==> config.mk <==
export PLATFORM = ihp-sg13g2
export DESIGN_NAME = pid_seq_flat
export DESIGN_NICKNAME = d
export VERILOG_FILES = /design/src/rtl/pid_pkg.sv /design/src/rtl/pid_seq_if.sv /design/src/rtl/pid_seq_add32.sv /design/src/rtl/pid_seq.sv /design/src/flat_wrapper.sv
export SDC_FILE = /design/constraint.sdc
export NUM_CORES = 1
export LEC_CHECK = 0
export BUFFER_PORTS_ARGS = -buffer_cell sg13g2_buf_2
export CAP_MARGIN = 20
export CORE_UTILIZATION = 54
export DETAILED_ROUTE_END_ITERATION = 7
export GPL_TIMING_DRIVEN = 0
export PLACE_DENSITY = 0.79
export REMOVE_ABC_BUFFERS = 1
export SLEW_MARGIN = 20
export SYNTH_ARGS = -nofsm -noshare
export SYNTH_HDL_FRONTEND = slang
export SYNTH_SLANG_ARGS = --single-unit
export TNS_END_PERCENT = 1
==> constraint.sdc <==
create_clock -name clk -period 4.5 [get_ports clk]
set_input_delay 0.9 -clock clk [delete_from_list [all_inputs] [get_ports clk]]
set_output_delay 0.9 -clock clk [all_outputs]
set_load 0.1 [all_outputs]
==> src/rtl/pid_pkg.sv <==
// Shared types and sign-magnitude helpers for the PID sequencer.
package pid_pkg;

  typedef struct packed {
    logic        sign;
    logic [30:0] mag;
  } sm32_t;

  typedef enum logic [2:0] {
    ST_IDLE,
    ST_SAMPLE,
    ST_START,
    ST_WAIT,
    ST_APPLY
  } pid_state_t;

  localparam logic [30:0] MAG_MAX = 31'h7FFF_FFFF;

  function automatic sm32_t sm_neg(sm32_t x);
    sm32_t r;
    r      = x;
    r.sign = ~x.sign;
    return r;
  endfunction

  function automatic logic sm_mag_gt(sm32_t a, sm32_t b);
    return a.mag > b.mag;
  endfunction

  // Both +0 and -0 collapse to all-zeros.
  function automatic sm32_t sm_norm(sm32_t x);
    return (x.mag == 31'd0) ? sm32_t'(32'h0) : x;
  endfunction

endpackage

==> src/rtl/pid_seq_if.sv <==
// Handshake/operand bundle between the PID sequencer and its environment.
interface pid_seq_if;
  import pid_pkg::*;

  logic  en;
  logic  tick;
  sm32_t setpoint;
  sm32_t position;
  sm32_t pid_out;
  logic  pid_done;
  sm32_t error;
  logic  start_calc;
  sm32_t cmd_out;
  logic  cmd_valid;
  logic  busy;
  logic  timeout_err;
  logic  overrun;
  logic  err_sat;

  modport master (
    output en, tick, setpoint, position, pid_out, pid_done,
    input  error, start_calc, cmd_out, cmd_valid, busy, timeout_err, overrun, err_sat
  );

  modport slave (
    input  en, tick, setpoint, position, pid_out, pid_done,
    output error, start_calc, cmd_out, cmd_valid, busy, timeout_err, overrun, err_sat
  );

endinterface

==> src/rtl/pid_seq_add32.sv <==
// Combinational sign-magnitude adder; ovf flags a magnitude carry out of bit 30.
module add32
  import pid_pkg::*;
(
  input  sm32_t a,
  input  sm32_t b,
  output sm32_t sum,
  output logic  ovf
);

  logic [31:0] mag_sum;
  logic [30:0] mag_diff;
  logic        a_big;
  sm32_t       raw;

  always_comb begin
    mag_sum  = {1'b0, a.mag} + {1'b0, b.mag};
    a_big    = !sm_mag_gt(b, a);
    mag_diff = a_big ? (a.mag - b.mag) : (b.mag - a.mag);
    raw      = '0;
    ovf      = 1'b0;
    sum      = '0;
    if (a.sign == b.sign) begin
      ovf      = mag_sum[31];
      raw.sign = a.sign;
      raw.mag  = mag_sum[30:0];
      // On overflow keep the sign even if the truncated magnitude is zero.
      sum      = ovf ? raw : sm_norm(raw);
    end else begin
      raw.sign = a_big ? a.sign : b.sign;
      raw.mag  = mag_diff;
      sum      = sm_norm(raw);
    end
  end

endmodule

==> src/rtl/pid_seq.sv <==
// PID loop sequencer: samples error, kicks the PID, scales/clamps the result to a command.
// Optional slew limiting of the command is built when PID_SEQ_SLEW_EN is defined.
//
// state     | meaning
// ST_IDLE   | waiting for tick with en high
// ST_SAMPLE | registering setpoint - position
// ST_START  | start_calc pulse to the PID
// ST_WAIT   | waiting for pid_done, bounded by TIMEOUT_CYCLES
// ST_APPLY  | computing the new command; cmd_valid follows
module pid_seq
  import pid_pkg::*;
#(
  parameter int unsigned TIMEOUT_CYCLES = 64,
  parameter int unsigned OUT_SHIFT      = 8,
  parameter logic [30:0] CMD_LIMIT      = 31'h0000_FFFF
`ifdef PID_SEQ_SLEW_EN
  ,
  parameter logic [30:0] SLEW_MAX       = 31'd256
`endif
) (
  input logic       clk,
  input logic       nrst,
  pid_seq_if.slave  bus
);

  localparam int TW = $clog2(TIMEOUT_CYCLES + 1);

  pid_state_t  state;
  logic [TW-1:0] wait_cnt;
  sm32_t       err_r;
  sm32_t       cmd_r;
  sm32_t       pid_cap;
  logic        start_r;
  logic        valid_r;
  logic        to_r;
  logic        ov_r;
  logic        sat_r;

  sm32_t       pos_neg;
  sm32_t       err_sum;
  logic        diff_ovf;
  sm32_t       err_clamped;

  assign pos_neg = sm_neg(bus.position);

  add32 u_sub (
    .a   (bus.setpoint),
    .b   (pos_neg),
    .sum (err_sum),
    .ovf (diff_ovf)
  );

  always_comb begin
    err_clamped = err_sum;
    if (diff_ovf) err_clamped.mag = MAG_MAX;
  end

  logic [30:0] shifted;
  logic [30:0] target_mag;
  sm32_t       target;
  sm32_t       cmd_next;

  always_comb begin
    shifted     = pid_cap.mag >> OUT_SHIFT;
    target_mag  = (shifted > CMD_LIMIT) ? CMD_LIMIT : shifted;
    target.sign = pid_cap.sign;
    target.mag  = target_mag;
    target      = sm_norm(target);
  end

`ifdef PID_SEQ_SLEW_EN
  function automatic logic signed [32:0] sm_to_s33(sm32_t x);
    logic signed [32:0] m;
    m = $signed({2'b00, x.mag});
    return x.sign ? -m : m;
  endfunction

  function automatic sm32_t s33_to_sm(logic signed [32:0] v);
    logic [30:0] m;
    sm32_t       r;
    m      = 31'(v[32] ? -v : v);
    r.sign = v[32];
    r.mag  = m;
    return sm_norm(r);
  endfunction

  logic signed [32:0] tgt_s, prev_s, step_s, slew_s, next_s;

  // Signed arithmetic lets a step cross zero without special casing.
  always_comb begin
    tgt_s  = sm_to_s33(target);
    prev_s = sm_to_s33(cmd_r);
    slew_s = $signed({2'b00, SLEW_MAX});
    step_s = tgt_s - prev_s;
    if (step_s > slew_s)       next_s = prev_s + slew_s;
    else if (step_s < -slew_s) next_s = prev_s - slew_s;
    else                       next_s = tgt_s;
    cmd_next = s33_to_sm(next_s);
  end
`else
  assign cmd_next = target;
`endif

  always_ff @(posedge clk or negedge nrst) begin
    if (!nrst) begin
      state    <= ST_IDLE;
      wait_cnt <= '0;
      err_r    <= '0;
      cmd_r    <= '0;
      pid_cap  <= '0;
      start_r  <= 1'b0;
      valid_r  <= 1'b0;
      to_r     <= 1'b0;
      ov_r     <= 1'b0;
      sat_r    <= 1'b0;
    end else begin
      start_r <= 1'b0;
      valid_r <= 1'b0;
      if (bus.tick && state != ST_IDLE) ov_r <= 1'b1;
      if (!bus.en) begin
        state <= ST_IDLE;
      end else begin
        case (state)
          ST_IDLE: begin
            if (bus.tick) state <= ST_SAMPLE;
          end
          ST_SAMPLE: begin
            err_r   <= err_clamped;
            if (diff_ovf) sat_r <= 1'b1;
            start_r <= 1'b1;
            state   <= ST_START;
          end
          ST_START: begin
            wait_cnt <= TW'(TIMEOUT_CYCLES - 1);
            state    <= ST_WAIT;
          end
          ST_WAIT: begin
            if (bus.pid_done) begin
              pid_cap <= bus.pid_out;
              state   <= ST_APPLY;
            end else if (wait_cnt == '0) begin
              to_r  <= 1'b1;
              state <= ST_IDLE;
            end else begin
              wait_cnt <= wait_cnt - 1'b1;
            end
          end
          ST_APPLY: begin
            cmd_r   <= cmd_next;
            valid_r <= 1'b1;
            state   <= ST_IDLE;
          end
          default: state <= ST_IDLE;
        endcase
      end
    end
  end

  assign bus.error       = err_r;
  assign bus.start_calc  = start_r;
  assign bus.cmd_out     = cmd_r;
  assign bus.cmd_valid   = valid_r;
  assign bus.busy        = (state != ST_IDLE);
  assign bus.timeout_err = to_r;
  assign bus.overrun     = ov_r;
  assign bus.err_sat     = sat_r;

endmodule

==> src/flat_wrapper.sv <==
// flat-port wrapper written by rule: the top's interface ports become plain ports
module pid_seq_flat import pid_pkg::*;
#(
  parameter int unsigned TIMEOUT_CYCLES = 64,
  parameter int unsigned OUT_SHIFT      = 8,
  parameter logic [30:0] CMD_LIMIT      = 31'h0000_FFFF

)
  (clk, nrst, bus_en, bus_tick, bus_setpoint, bus_position, bus_pid_out, bus_pid_done, bus_error, bus_start_calc, bus_cmd_out, bus_cmd_valid, bus_busy, bus_timeout_err, bus_overrun, bus_err_sat);
  pid_seq_if bus_i ();
  input logic clk;
  input logic nrst;
  input wire logic [$bits(bus_i.en)-1:0] bus_en;
  input wire logic [$bits(bus_i.tick)-1:0] bus_tick;
  input wire logic [$bits(bus_i.setpoint)-1:0] bus_setpoint;
  input wire logic [$bits(bus_i.position)-1:0] bus_position;
  input wire logic [$bits(bus_i.pid_out)-1:0] bus_pid_out;
  input wire logic [$bits(bus_i.pid_done)-1:0] bus_pid_done;
  output wire logic [$bits(bus_i.error)-1:0] bus_error;
  output wire logic [$bits(bus_i.start_calc)-1:0] bus_start_calc;
  output wire logic [$bits(bus_i.cmd_out)-1:0] bus_cmd_out;
  output wire logic [$bits(bus_i.cmd_valid)-1:0] bus_cmd_valid;
  output wire logic [$bits(bus_i.busy)-1:0] bus_busy;
  output wire logic [$bits(bus_i.timeout_err)-1:0] bus_timeout_err;
  output wire logic [$bits(bus_i.overrun)-1:0] bus_overrun;
  output wire logic [$bits(bus_i.err_sat)-1:0] bus_err_sat;
  assign bus_i.en = bus_en;
  assign bus_i.tick = bus_tick;
  assign bus_i.setpoint = bus_setpoint;
  assign bus_i.position = bus_position;
  assign bus_i.pid_out = bus_pid_out;
  assign bus_i.pid_done = bus_pid_done;
  assign bus_error = bus_i.error;
  assign bus_start_calc = bus_i.start_calc;
  assign bus_cmd_out = bus_i.cmd_out;
  assign bus_cmd_valid = bus_i.cmd_valid;
  assign bus_busy = bus_i.busy;
  assign bus_timeout_err = bus_i.timeout_err;
  assign bus_overrun = bus_i.overrun;
  assign bus_err_sat = bus_i.err_sat;
  pid_seq #(.TIMEOUT_CYCLES(TIMEOUT_CYCLES), .OUT_SHIFT(OUT_SHIFT), .CMD_LIMIT(CMD_LIMIT)) u_core (.clk(clk), .nrst(nrst), .bus(bus_i));
endmodule
* Yosys cells after proc, flatten, opt, wreduce, memory -nomap -nowiden
Cells that the tools add are included.
W data, S select, Z words.
** Word-level totals
- Register bits after elaboration :: 111
- Input port bits :: 101
- Output and inout port bits :: 70
- Logic and storage cells :: 67
** Operators by class
- Add/sub/neg operators :: 4
- Equal/unequal tests :: 9
- Order comparisons :: 2
- Reductions and logical operators :: 15
- Bitwise gates (word level) :: 2
- Muxes and demuxes :: 22
** Operator list (count)
- $mux W32 :: 5
- $logic_not A31 Y1 :: 3
- $mux W31 :: 2
- $sub A31 B31 Y31 :: 2
- $add A31 B31 Y32 :: 1
- $gt A31 B31 Y1 :: 1
- $gt A23 B16 Y1 const B :: 1
- $mux W23 :: 1
- $mux W7 :: 2
- $pmux W7 S2 :: 1
- $mux W3 :: 4
- $pmux W3 S4 :: 1
- $reduce_and A4 Y1 :: 2
- $logic_not A7 Y1 :: 1
- $sub A7 B1 Y7 const B :: 1
- $eq A3 B2 Y1 const B :: 2
- $mux W1 :: 6
- $reduce_and A2 Y1 :: 3
- $reduce_and A3 Y1 :: 2
- $ne A2 B2 Y1 const B :: 2
- $ne A4 B3 Y1 const B :: 1
- $eq A3 B1 Y1 const B :: 1
- $eq A3 B3 Y1 const B :: 1
- $logic_not A3 Y1 :: 1
- other kinds (6) :: 7

* Longest topological paths before layout
Gate-level depths: netlist (run 1).
- Depth after elaboration :: 6
- Gate-level depth with buffers :: 17
- Gate-level depth less buffers :: 13

* Cells and area by module
From an unflattened synthesis (run 1), not the netlist that was laid out.
** Unflattened totals
- Cell total of the unflattened synthesis :: 1306
- Area, all modules :: 15866.1 um^2
** By module, submodules not included
- add32 :: seq. area each 0.0 um^2, times used 1, cells each 942, area each 8927.9 um^2
- pid_seq :: seq. area each 4311.0 um^2, times used 1, cells each 364, area each 6938.2 um^2

* Least setup slack after synthesis (run 1)
OpenSTA, ideal clock, no wires.
- Path kind :: in2reg
- Start :: in bus_setpoint[8]
- End :: reg u_core.err_r, in the netlist u_core.bus.error[5]
- Stages :: 16
- Path slack :: 1444 ps
- Required time :: 4380 ps
- Setup time :: 120 ps
- Buffers on the path :: 3
- Data arrival time :: 2935 ps
- Cells stage by stage :: buf_8 xnor2_1 nand4_1 nor4_2 a221oi_1 o21ai_1 a21o_2 a221oi_1 or4_1 buf_2 nand2_1 buf_4 mux2_1 xnor2_1 a221oi_1 a21o_1
** Between the ends
- Longest elaborated chain between the ends :: 6
- Elaborated cells between the ends (all ways) :: 13
- Classes of those cells :: 3 x add/sub; 1 x order compare; 7 x mux; 2 x reduce/logical
** RTL lines
- from (decl) :: RTL line flat_wrapper.sv:15 : input wire logic [$bits(bus_i.setpoint)-1:0] bus_setpoint;
- $sub A31 B31 Y31, or another cell as far along :: RTL line pid_seq_add32.sv:19 : mag_diff = a_big ? (a.mag - b.mag) : (b.mag - a.mag);
- $mux W31 or $logic_not A31 Y1 (tied branches) :: RTL line pid_seq_add32.sv:19, pid_pkg.sv:32
- $logic_not A31 Y1 or $mux W32 (tied branches) :: RTL line pid_pkg.sv:32 : return (x.mag == 31'd0) ? sm32_t'(32'h0) : x;
- $mux W32 (on tied branches) :: RTL line pid_pkg.sv:32, pid_seq_add32.sv:28
- $mux W32 :: RTL line pid_seq_add32.sv:23 : if (a.sign == b.sign) begin
- $mux W31 (*) :: RTL line pid_seq.sv:55 : if (diff_ovf) err_clamped.mag = MAG_MAX;
- to (signal assigned) :: RTL line pid_seq.sv:128 : err_r <= err_clamped;
- to (decl) :: RTL line pid_seq.sv:30 : sm32_t err_r;
Mark *: on every way between the ends. The rest lies on a longest branch, timed or not.
A chain may end at the register's enable or synchronous reset.

* Worst setup path in the final report (run 1)
- Start :: in bus_setpoint[7]
- End :: reg u_core.err_r, in the netlist u_core.bus.error[8]
The elaborated chain is that of the path after synthesis.

==> reports/qor.csv, run 1 <==
stage,metric,value,unit
route,Detailed Routing Iterations Pass 1,5,
placement,Final HPWL DP,35300,µm
cts,post-CTS sizing,0,
global_routing,initial antenna violation count,0,
timing,max-fanout violation count,1,
setup_path,crit end category,register,
cts,CTS buffer count,17,
setup_path,crit path kind,in2reg,
cells_and_area,share of layout cells above drive strength 1,11.9,%
cts,H-tree levels,4,
cts,Max Root-Sink Buffers,2,
route,Post-Route WL,44300,µm
synth,cell taking the most area after synthesis,dfrbpq_1,
global_routing,GR peak layer,Metal2,
synth,Yosys reg bits,88,
route,1st-iter DRT viols,850,
setup_path,Crit path largest cell delay,450,ps
floorplanning,Initial Utilization,55.1,%
floorplanning,CORE AREA,0.0293,mm²
setup_path,Startpoint Class,input port,
setup_path,"delay-heaviest family, CP",simple AND/OR/NAND/NOR gates,
cells_and_area,total inserted antenna cells,0,
placement,Place WS,55.8,ps
timing,Final Cycle Share,95.0,%
timing,max-slew violations,0,
global_routing,largest net degree at the start of global routing,17,
timing,setup slack after layout,224,ps
setup_path,Most Frequent Cell on Critical Path,buf_1,
cts,clock slew at reported path FFs,30,ps
cts,insertion delay to the later sink of the worst-skew pair,300,ps
timing,RSZ-0062 raised after global routing,false,
synth,leading cell types by count after synthesis,"131 x nor2_1, 122 x o21ai_1, 120 x nand2_1, 119 x a21oi_1, 88 x dfrbpq_1",
timing,relative slew slack,77.6,%
global_routing,Metal3 Resource Use GR,21.2,%
placement,gpl congestion,0.521,
global_routing,Total GRT Usage,13.4,%
route,DR vias,10219,
global_routing,first-pass GRT wire length,66900,µm
setup_path,slowest cell on the critical path,nor4_2,
placement,DP Area,0.0173,mm²
synth,Yosys warnings,1,
setup_path,Worst Path Required,4680,ps
floorplanning,Site Rows,45,
route,Via density,6.93,
route,residual DRC count,0,
cts,Root Driver,buf_8,
setup_path,crit path buf inv count,5,
floorplanning,Die Span Y,208,µm
route,Routed Antenna Nets,0,
run,Max-Cap Viols,0,
timing,fmax,234,MHz
synth,Main synth FF type,dfrbpq_1,
cells_and_area,Final Net Count,1569,
floorplanning,Boundary Pins,171,
global_routing,GR Layer Usage Metal4,0.668,%
cells_and_area,Area growth syn-to-layout,11.9,%
synth,mapped cell area,0.0161,mm²
status,failing checks,max-fanout violations,
synth,most common cell in the netlist,nor2_1,
power_and_ir_drop,leakage power,784,nW
synth,number of library cell types mapped by synthesis,37,
synth,"top cells by area, synth","dfrbpq_1 27%, o21ai_1 6.9%, a21oi_1 6.7%",
setup_path,Worst Path Max Fanout,8,
floorplanning,Die ar.,0.0432,mm²
global_routing,Congestion Overflow GR,0,
timing,min Tclk post-route,4280,ps
synth,sequential area share after synthesis,26.7,%
timing,clk_skew,12.6,ps
cts,Post-CTS Setup Inserts,0,
setup_path,crit-path cells,buf_2 > buf_1 > xnor2_1 > nand4_1 > nor4_2 > a221oi_1 > o21ai_1 > a21o_2 > a221oi_1 > nor4_2 > nor2_2 > buf_1 > buf_1 > buf_1 > mux2_1 > xor2_1 > a221oi_1 > a21o_1,
timing,Hold Worst Slack,282,ps
cells_and_area,filler cell count,1671,
synth,share of the synthesized area in the top cell type,26.7,%
synth,post-synthesis cell count,1306,
cells_and_area,post-route cell area,0.0181,mm²
floorplanning,Tap Cells,0,
setup_path,Worst Path Arrival,4460,ps
cts,Sink Count,88,
timing,final count of negative-setup-slack endpoints,0,
floorplanning,Die Width,208,µm
cells_and_area,final core occ,61.7,%
route,WL/cell,30.1,µm
power_and_ir_drop,pwr dens,205,mW/mm²
min_path,HP Class,reg2reg,
timing,measured slew at the worst slew-check pin,562,ps
status,status,"complete, but fails checks",
cts,CTS tree,built,
placement,port bufs,147,
global_routing,GR Layer Usage Metal2,32.9,%
power_and_ir_drop,post-route total power,3.71,mW
power_and_ir_drop,VDD IR max,5.26,mV
timing,final hold vios,0,
global_routing,vias in the first global route,9725,
synth,mean post-synth cell area,12.4,µm²
cts,Hold Buf Count CTS,0,
[power breakdown]
part | internal [mW] | total [mW] | switching, mW
clock | 0.538 | 0.827 | 0.288
sequential | 1.37 | 1.47 | 0.102
combinational | 0.385 | 1.41 | 1.03
total | 2.29 | 3.71 | 1.42
[cells in the final DEF (no fill, tap or decap), types with 12 or more instances in the layout]
master and instances:
or2_1 21, mux2_1 47, xnor2_1 43, or3_1 12, buf_2 147, nand2b_1 50, o21ai_1 122, nor2_1 131
xor2_1 19, nor2b_1 43, buf_1 99, nand3_1 29, nand4_1 15, a21oi_1 119, buf_16 16, tielo 15
and2_1 21, nor4_1 20, nand2_1 120, inv_1 88, a221oi_1 50, dfrbpq_1 88, a21o_1 40, nor3_1 47
a22oi_1 24
[metal layers]
layer | vias up | routed length [µm] | part of all wire (%)
Metal5 | - | 65 | 0.15
Metal4 | 16 | 3570 | 8.1
Metal3 | 552 | 19800 | 45
Metal2 | 4732 | 20900 | 47
Metal1 | 4919 | - | -
[logic make-up (layout without fill, tap and decap cells)]
| logic type | Yosys count | in the layout | share of synthesized area, % |
|---|---|---|---|
| other | 1 | 15 | 0.0449 |
| DFF | 88 | 88 | 26.7 |
| muxes | 47 | 47 | 5.28 |
| xor gates and xnor gates | 62 | 62 | 5.57 |
| AOI/OAI and AO/OA | 357 | 357 | 23.0 |
| buffers and inverters | 197 | 351 | 9.02 |
| and+or+nand+nor | 554 | 554 | 30.4 |
[stage by stage]
step,std cells,TNS (ps)
2_1_floorplan,1203,0
3_3_place_gp,1350,-166
3_5_place_dp,1449,0
4_1_cts,1474,0
5_1_grt,1474,0
6_report,1474,0
[area by class of cell]
cell class | instances | area, µm² | area share [%]
Sequential cell | 88 | 4310 | 23.9
Tie cell | 15 | 109 | 0.602
Timing Repair Buffer | 246 | 2050 | 11.4
Clock inverter | 8 | 43.5 | 0.241
Clock buffer | 17 | 749 | 4.15
Multi-Input combinational cell | 1020 | 10400 | 57.4
Inverter | 80 | 435 | 2.41
[path summary, 6_finish.rpt]
kind                                          from               endpoint  slack (ps)  depth (start not counted)
worst max-delay path               bus_setpoint[7]    u_core.bus.error[8]         220                         18
worst min-delay path            u_core.bus.overrun     u_core.bus.overrun         280                          1
worst max register to register     u_core.state[2]   u_core.bus.error[20]        2090                         13
worst min register to register  u_core.bus.overrun     u_core.bus.overrun         280                          1
max in group asynchronous                     nrst  u_core.bus.cmd_out[9]        2680                          5
min in group asynchronous                     nrst   u_core.bus.error[23]        1050                          2
[registers in the layout, summed over array words and instances, names as in the netlist, 3 cells and up]
name / count
u_core.pid_cap: 24
u_core.state: 3
u_core.bus.error: 32
u_core.wait_cnt: 7
u_core.bus.cmd_out: 17
No activity file was read; power rests on OpenSTA's default activity.
==> run 2, diff against run 1 <==
CORE_UTILIZATION = 55   (was 54)
PLACE_DENSITY = 0.8   (was 0.79)
==> reports/qor.csv, run 2 (synthesized netlist as in run 1, its figures left out) <==
stage,metric,value,unit,change
floorplanning,Tap Cells,0,,unchanged
placement,gpl congestion,0.524,,+0.44%
timing,Hold Worst Slack,283,ps,+1.67 ps
cts,Sink Count,88,,unchanged
cts,H-tree levels,4,,unchanged
power_and_ir_drop,clock power share,21.7,%,-0.6 points
cells_and_area,register area,0.00431,mm²,unchanged
setup_path,crit path kind,in2reg,,
power_and_ir_drop,pwr dens,204,mW/mm²,-0.75%
timing,relative slew slack,77.7,%,+0.15 points
cells_and_area,filler cell count,1530,,-8.4%
placement,Place WS,155,ps,+99.5 ps
setup_path,Startpoint Class,input port,,
timing,Final Cycle Share,94.0,%,-1.1 points
power_and_ir_drop,leakage power,745,nW,-5.0%
global_routing,first-pass GRT wire length,66100,µm,-1.1%
timing,Setup TNS,0,ps,unchanged
cells_and_area,Multi-input gate area,0.0104,mm²,unchanged
cells_and_area,most frequent cells in the layout,"147 x buf_2, 131 x nor2_1, 122 x o21ai_1",,
route,WL/cell,29.5,µm,-1.9%
timing,max-fanout violation count,1,,unchanged
setup_path,crit end category,register,,
power_and_ir_drop,Switching Power,1.40,mW,-1.6%
global_routing,Total GRT Usage,13.3,%,-0.11 points
setup_path,Worst Path Required,4670,ps,about the same
setup_path,Worst Path Max Fanout,8,,unchanged
status,failing checks,max-fanout violations,,
floorplanning,Initial Utilization,56.8,%,+1.7 points
route,Post-Route WL,43600,µm,-1.7%
timing,final hold vios,0,,unchanged
timing,min Tclk post-route,4230,ps,-47.3 ps
route,1st-iter DRT viols,965,,+14%
power_and_ir_drop,sw frac,37.8,%,-0.39 points
cells_and_area,total inserted antenna cells,0,,unchanged
floorplanning,CORE AREA,0.0284,mm²,-3.0%
timing,max-slew violations,0,,unchanged
cells_and_area,Final Net Count,1572,,+0.19%
timing,final count of negative-setup-slack endpoints,0,,unchanged
min_path,HP Class,reg2reg,,
cells_and_area,"most common cell after layout, fill and taps aside",buf_2,,
cts,post-CTS sizing,0,,unchanged
floorplanning,Die Span Y,206,µm,-0.76%
cts,Hold Buf Count CTS,0,,unchanged
cells_and_area,Area growth syn-to-layout,12.1,%,
route,Detailed Routing Iterations Pass 1,5,,unchanged
global_routing,vias in the first global route,9772,,+0.48%
cells_and_area,share of layout cells above drive strength 1,11.8,%,-0.024 points
timing,setup slack after layout,271,ps,+47.3 ps
setup_path,Reg2Reg Depth,8,,-5
placement,port bufs,147,,unchanged
min_path,WHS Path Cells,1,,unchanged
power_and_ir_drop,VDD IR max,3.85,mV,-27%
floorplanning,Site Rows,44,,-2.2%
floorplanning,Boundary Pins,171,,unchanged
route,Via density,6.97,,+0.51%
setup_path,Worst Path Arrival,4400,ps,-60 ps
cts,clock slew at reported path FFs,30,ps,about the same
power_and_ir_drop,Power Internal,2.29,mW,about the same
timing,measured slew at the worst slew-check pin,558,ps,-3.73 ps
status,status,"complete, but fails checks",,
route,Routed Antenna Nets,0,,unchanged
global_routing,Congestion Overflow GR,0,,unchanged
cts,Root Driver,buf_8,,
placement,Final HPWL DP,34800,µm,-1.4%
global_routing,initial antenna violation count,0,,unchanged
cts,Post-CTS Setup Inserts,0,,unchanged
power_and_ir_drop,sequential power share,39.9,%,+0.3 points
cells_and_area,Largest register FFs,32,,unchanged
floorplanning,Die ar.,0.0426,mm²,-1.5%
floorplanning,Die Width,206,µm,-0.76%
cts,CTS tree,built,,
cells_and_area,Post-Layout Cell Count,1477,,+0.20%
cts,CTS buffer count,17,,unchanged
cts,insertion delay to the later sink of the worst-skew pair,300,ps,about the same
cts,Max Root-Sink Buffers,2,,unchanged
route,residual DRC count,0,,unchanged
power_and_ir_drop,post-route total power,3.69,mW,-0.64%
route,DR vias,10292,,+0.71%
global_routing,largest net degree at the start of global routing,17,,unchanged
timing,clk_skew,10.9,ps,-1.76 ps
run,Max-Cap Viols,0,,unchanged
placement,placed cell count,1452,,+0.21%
timing,RSZ-0062 raised after global routing,false,,
timing,fmax,236,MHz,+1.1%
power_and_ir_drop,Comb power frac,38.3,%,+0.2 points
run 2: changes by cell type in the layout (fill, tap and decap cells not counted), sizes merged:
cell | before | now
buf | 263 | 266
run 2: area by class of cell:
type | instances | area share [%]
multi-input cells | 1020 | 57.3
flip-flops and latches | 88 | 23.8
repair buffers | 249 | 11.5
clock buffers | 17 | 4.14
inverters | 80 | 2.41
tie cells | 15 | 0.602
clock inverters | 8 | 0.241
run 2: worst max-delay path, cell delays in order:
cell and delay (ps):
buf_2 50, buf_1 110, buf_1 190, xnor2_1 250, nand4_1 380, nor4_2 190
a221oi_1 130, o21ai_1 160, a21o_2 210, a221oi_1 150, nor4_2 500, nor2_2 90
buf_1 220, buf_1 260, mux2_1 180, xor2_1 100, a221oi_1 200, a21o_1 120
run 2: final timing paths:
check	from	end	slack [ps]
max	bus_setpoint[9]	u_core.bus.error[8]	270
min	u_core.wait_cnt[6]	u_core.wait_cnt[6]	280
max reg2reg	u_core.state[0]	u_core.pid_cap[27]	2560
min reg2reg	u_core.wait_cnt[6]	u_core.wait_cnt[6]	280
max in group asynchronous	nrst	u_core.wait_cnt[5]	2810
min in group asynchronous	nrst	u_core.bus.error[3]	970
run 2: routing by layer:
metal	routed length (µm)	part of all wire, %	track usage, %
Metal2	20300	47	32.4
Metal3	19600	45	21.3
Metal4	3610	8.3	0.553
Metal5	84	0.19	0
run 2: stage by stage:
step                      util [%]  cell area (µm²)
after floorplan                  -            15200
after global placement        58.3            16600
after detailed placement      60.9            17300
after CTS                     63.7            18100
after global routing          63.7            18100
final                         63.7            18100
run 2: power groups by stage:
| stage | logic [mW] | registers [mW] | clock network [mW] |
|---|---|---|---|
| 3_3_place_gp | 1.35 | 1.46 | 0 |
| 6_report | 1.41 | 1.47 | 0.802 |
| 5_1_grt | 1.49 | 1.49 | 0.837 |
| 2_1_floorplan | 0.506 | 1.97 | 0 |
| 4_1_cts | 1.40 | 1.47 | 0.808 |
| 3_5_place_dp | 1.39 | 1.48 | 0 |
==> run 3, diff against run 2 <==
clock period = 4.2 ns   (was 4.5 ns; I/O delays follow)
==> reports/qor.csv, run 3 (synthesized netlist as in run 1, its figures left out) <==
stage,metric,value,unit,change
cts,CTS tree,built,,
route,Routed Antenna Nets,0,,unchanged
cts,H-tree levels,4,,unchanged
status,status,"complete, but fails checks",,
setup_path,Worst Path Max Fanout,8,,unchanged
cells_and_area,Multi-input gate area,0.0104,mm²,unchanged
global_routing,largest net degree at the start of global routing,17,,unchanged
placement,gpl congestion,0.524,,unchanged
cts,insertion delay to the later sink of the worst-skew pair,300,ps,about the same
cells_and_area,Post-Layout Cell Count,1479,,+0.14%
timing,measured slew at the worst slew-check pin,555,ps,-2.99 ps
cells_and_area,Area growth syn-to-layout,12.1,%,about the same
status,failing checks,max-fanout violations,,
timing,max-slew violations,0,,unchanged
cells_and_area,total inserted antenna cells,0,,unchanged
floorplanning,Die Span Y,206,µm,unchanged
timing,Final Cycle Share,93.0,%,
route,Detailed Routing Iterations Pass 1,5,,unchanged
floorplanning,Site Rows,44,,unchanged
cells_and_area,register area,0.00431,mm²,unchanged
power_and_ir_drop,pwr dens,218,mW/mm²,+7.1%
power_and_ir_drop,VDD IR max,4.12,mV,+7.1%
cells_and_area,post-route cell area,0.0181,mm²,about the same
global_routing,vias in the first global route,9772,,unchanged
min_path,HP Class,reg2reg,,
global_routing,initial antenna violation count,0,,unchanged
placement,Final HPWL DP,34800,µm,unchanged
floorplanning,Die Width,206,µm,unchanged
timing,final count of negative-setup-slack endpoints,0,,unchanged
cts,CTS buffer count,17,,unchanged
run,Max-Cap Viols,0,,unchanged
placement,DP Area,0.0173,mm²,unchanged
timing,fmax,256,MHz,
cells_and_area,most frequent cells in the layout,"147 x buf_2, 131 x nor2_1, 122 x o21ai_1",,
timing,final hold vios,0,,unchanged
timing,min Tclk post-route,3900,ps,
setup_path,Reg2Reg Depth,8,,unchanged
setup_path,crit path kind,in2reg,,
cells_and_area,Largest register FFs,32,,unchanged
timing,clk_skew,8.89,ps,-1.97 ps
timing,relative slew slack,77.9,%,+0.12 points
global_routing,first-pass GRT wire length,66100,µm,unchanged
setup_path,Worst Path Required,4370,ps,-300 ps
floorplanning,Die ar.,0.0426,mm²,unchanged
global_routing,Congestion Overflow GR,0,,unchanged
route,1st-iter DRT viols,877,,-9.1%
route,residual DRC count,0,,unchanged
cts,post-CTS sizing,0,,unchanged
setup_path,crit end category,register,,
cts,Root Driver,buf_8,,
timing,max-fanout violation count,1,,unchanged
power_and_ir_drop,leakage power,744,nW,-0.13%
route,Via density,7.00,,+0.40%
setup_path,Worst Path Arrival,4080,ps,-320 ps
timing,RSZ-0062 raised after global routing,false,,
floorplanning,CORE AREA,0.0284,mm²,unchanged
placement,placed cell count,1452,,unchanged
cts,Hold Buf Count CTS,0,,unchanged
cells_and_area,"most common cell after layout, fill and taps aside",buf_2,,
cts,clock slew at reported path FFs,30,ps,about the same
cts,Post-CTS Setup Inserts,0,,unchanged
setup_path,Startpoint Class,input port,,
route,Post-Route WL,43600,µm,+0.16%
cells_and_area,filler cell count,1530,,unchanged
global_routing,Total GRT Usage,13.3,%,unchanged
floorplanning,Boundary Pins,171,,unchanged
cts,Max Root-Sink Buffers,2,,unchanged
setup_path,Worst R2R Setup Slack,2260,ps,-300 ps
floorplanning,Initial Utilization,56.8,%,unchanged
cells_and_area,Final Net Count,1574,,+0.13%
placement,port bufs,147,,unchanged
cells_and_area,share of layout cells above drive strength 1,11.8,%,-0.016 points
route,WL/cell,29.5,µm,about the same
floorplanning,Tap Cells,0,,unchanged
cts,Sink Count,88,,unchanged
min_path,WHS Path Cells,1,,unchanged
route,DR vias,10347,,+0.53%
run 3: layout make-up:
class,instances,area share (%)
clock buffers,17,4.14
clock inverters,8,0.240
flip-flops and latches,88,23.8
repair buffers,251,11.5
multi-input cells,1020,57.3
tie cells,15,0.601
inverters,80,2.40
run 3: worst max-delay path, stage by stage:
cell and delay (ps):
buf_2 50, buf_1 110, buf_1 190, xnor2_1 240, nand4_1 380, nor4_2 190
a221oi_1 140, o21ai_1 160, a21o_2 210, a221oi_1 140, or4_1 370, nand2_1 120
buf_1 280, mux2_1 240, xnor2_1 100, a221oi_1 190, a21o_1 120
run 3: metrics by stage:
step	hold slack (ps)	power, mW	util [%]	setup TNS [ps]	setup slack, ps
after floorplan	255	2.66	-	0	985
after global placement	269	3.02	58.3	-882	-307
after detailed placement	267	3.07	60.9	-287	-84.7
after CTS	276	3.94	63.7	0	179
after global routing	299	4.09	63.7	0	121
final	284	3.95	63.7	0	296
run 3: where the power goes:
group          total, mW  switching, mW  internal [mW]
Clock              0.860          0.284          0.576
Sequential          1.58          0.111           1.47
Combinational       1.52           1.10          0.413
Total               3.95           1.50           2.46
run 3: final timing paths:
path	from	end
max in group asynchronous	nrst	u_core.wait_cnt[6]
setup / recovery	bus_setpoint[9]	u_core.bus.error[5]
hold reg to reg	u_core.wait_cnt[6]	u_core.wait_cnt[6]
setup reg to reg	u_core.state[0]	u_core.pid_cap[27]
min in group asynchronous	nrst	u_core.bus.error[3]
hold / removal	u_core.wait_cnt[6]	u_core.wait_cnt[6]
run 3: layer usage:
layer | share of wire (%) | routed length (µm) | track usage [%] | vias up
Metal5 | 0.24 | 106 | 0 | -
Metal4 | 8.2 | 3560 | 0.553 | 24
Metal3 | 45 | 19600 | 21.3 | 599
Metal2 | 47 | 20400 | 32.4 | 4806
Metal1 | - | - | - | 4918
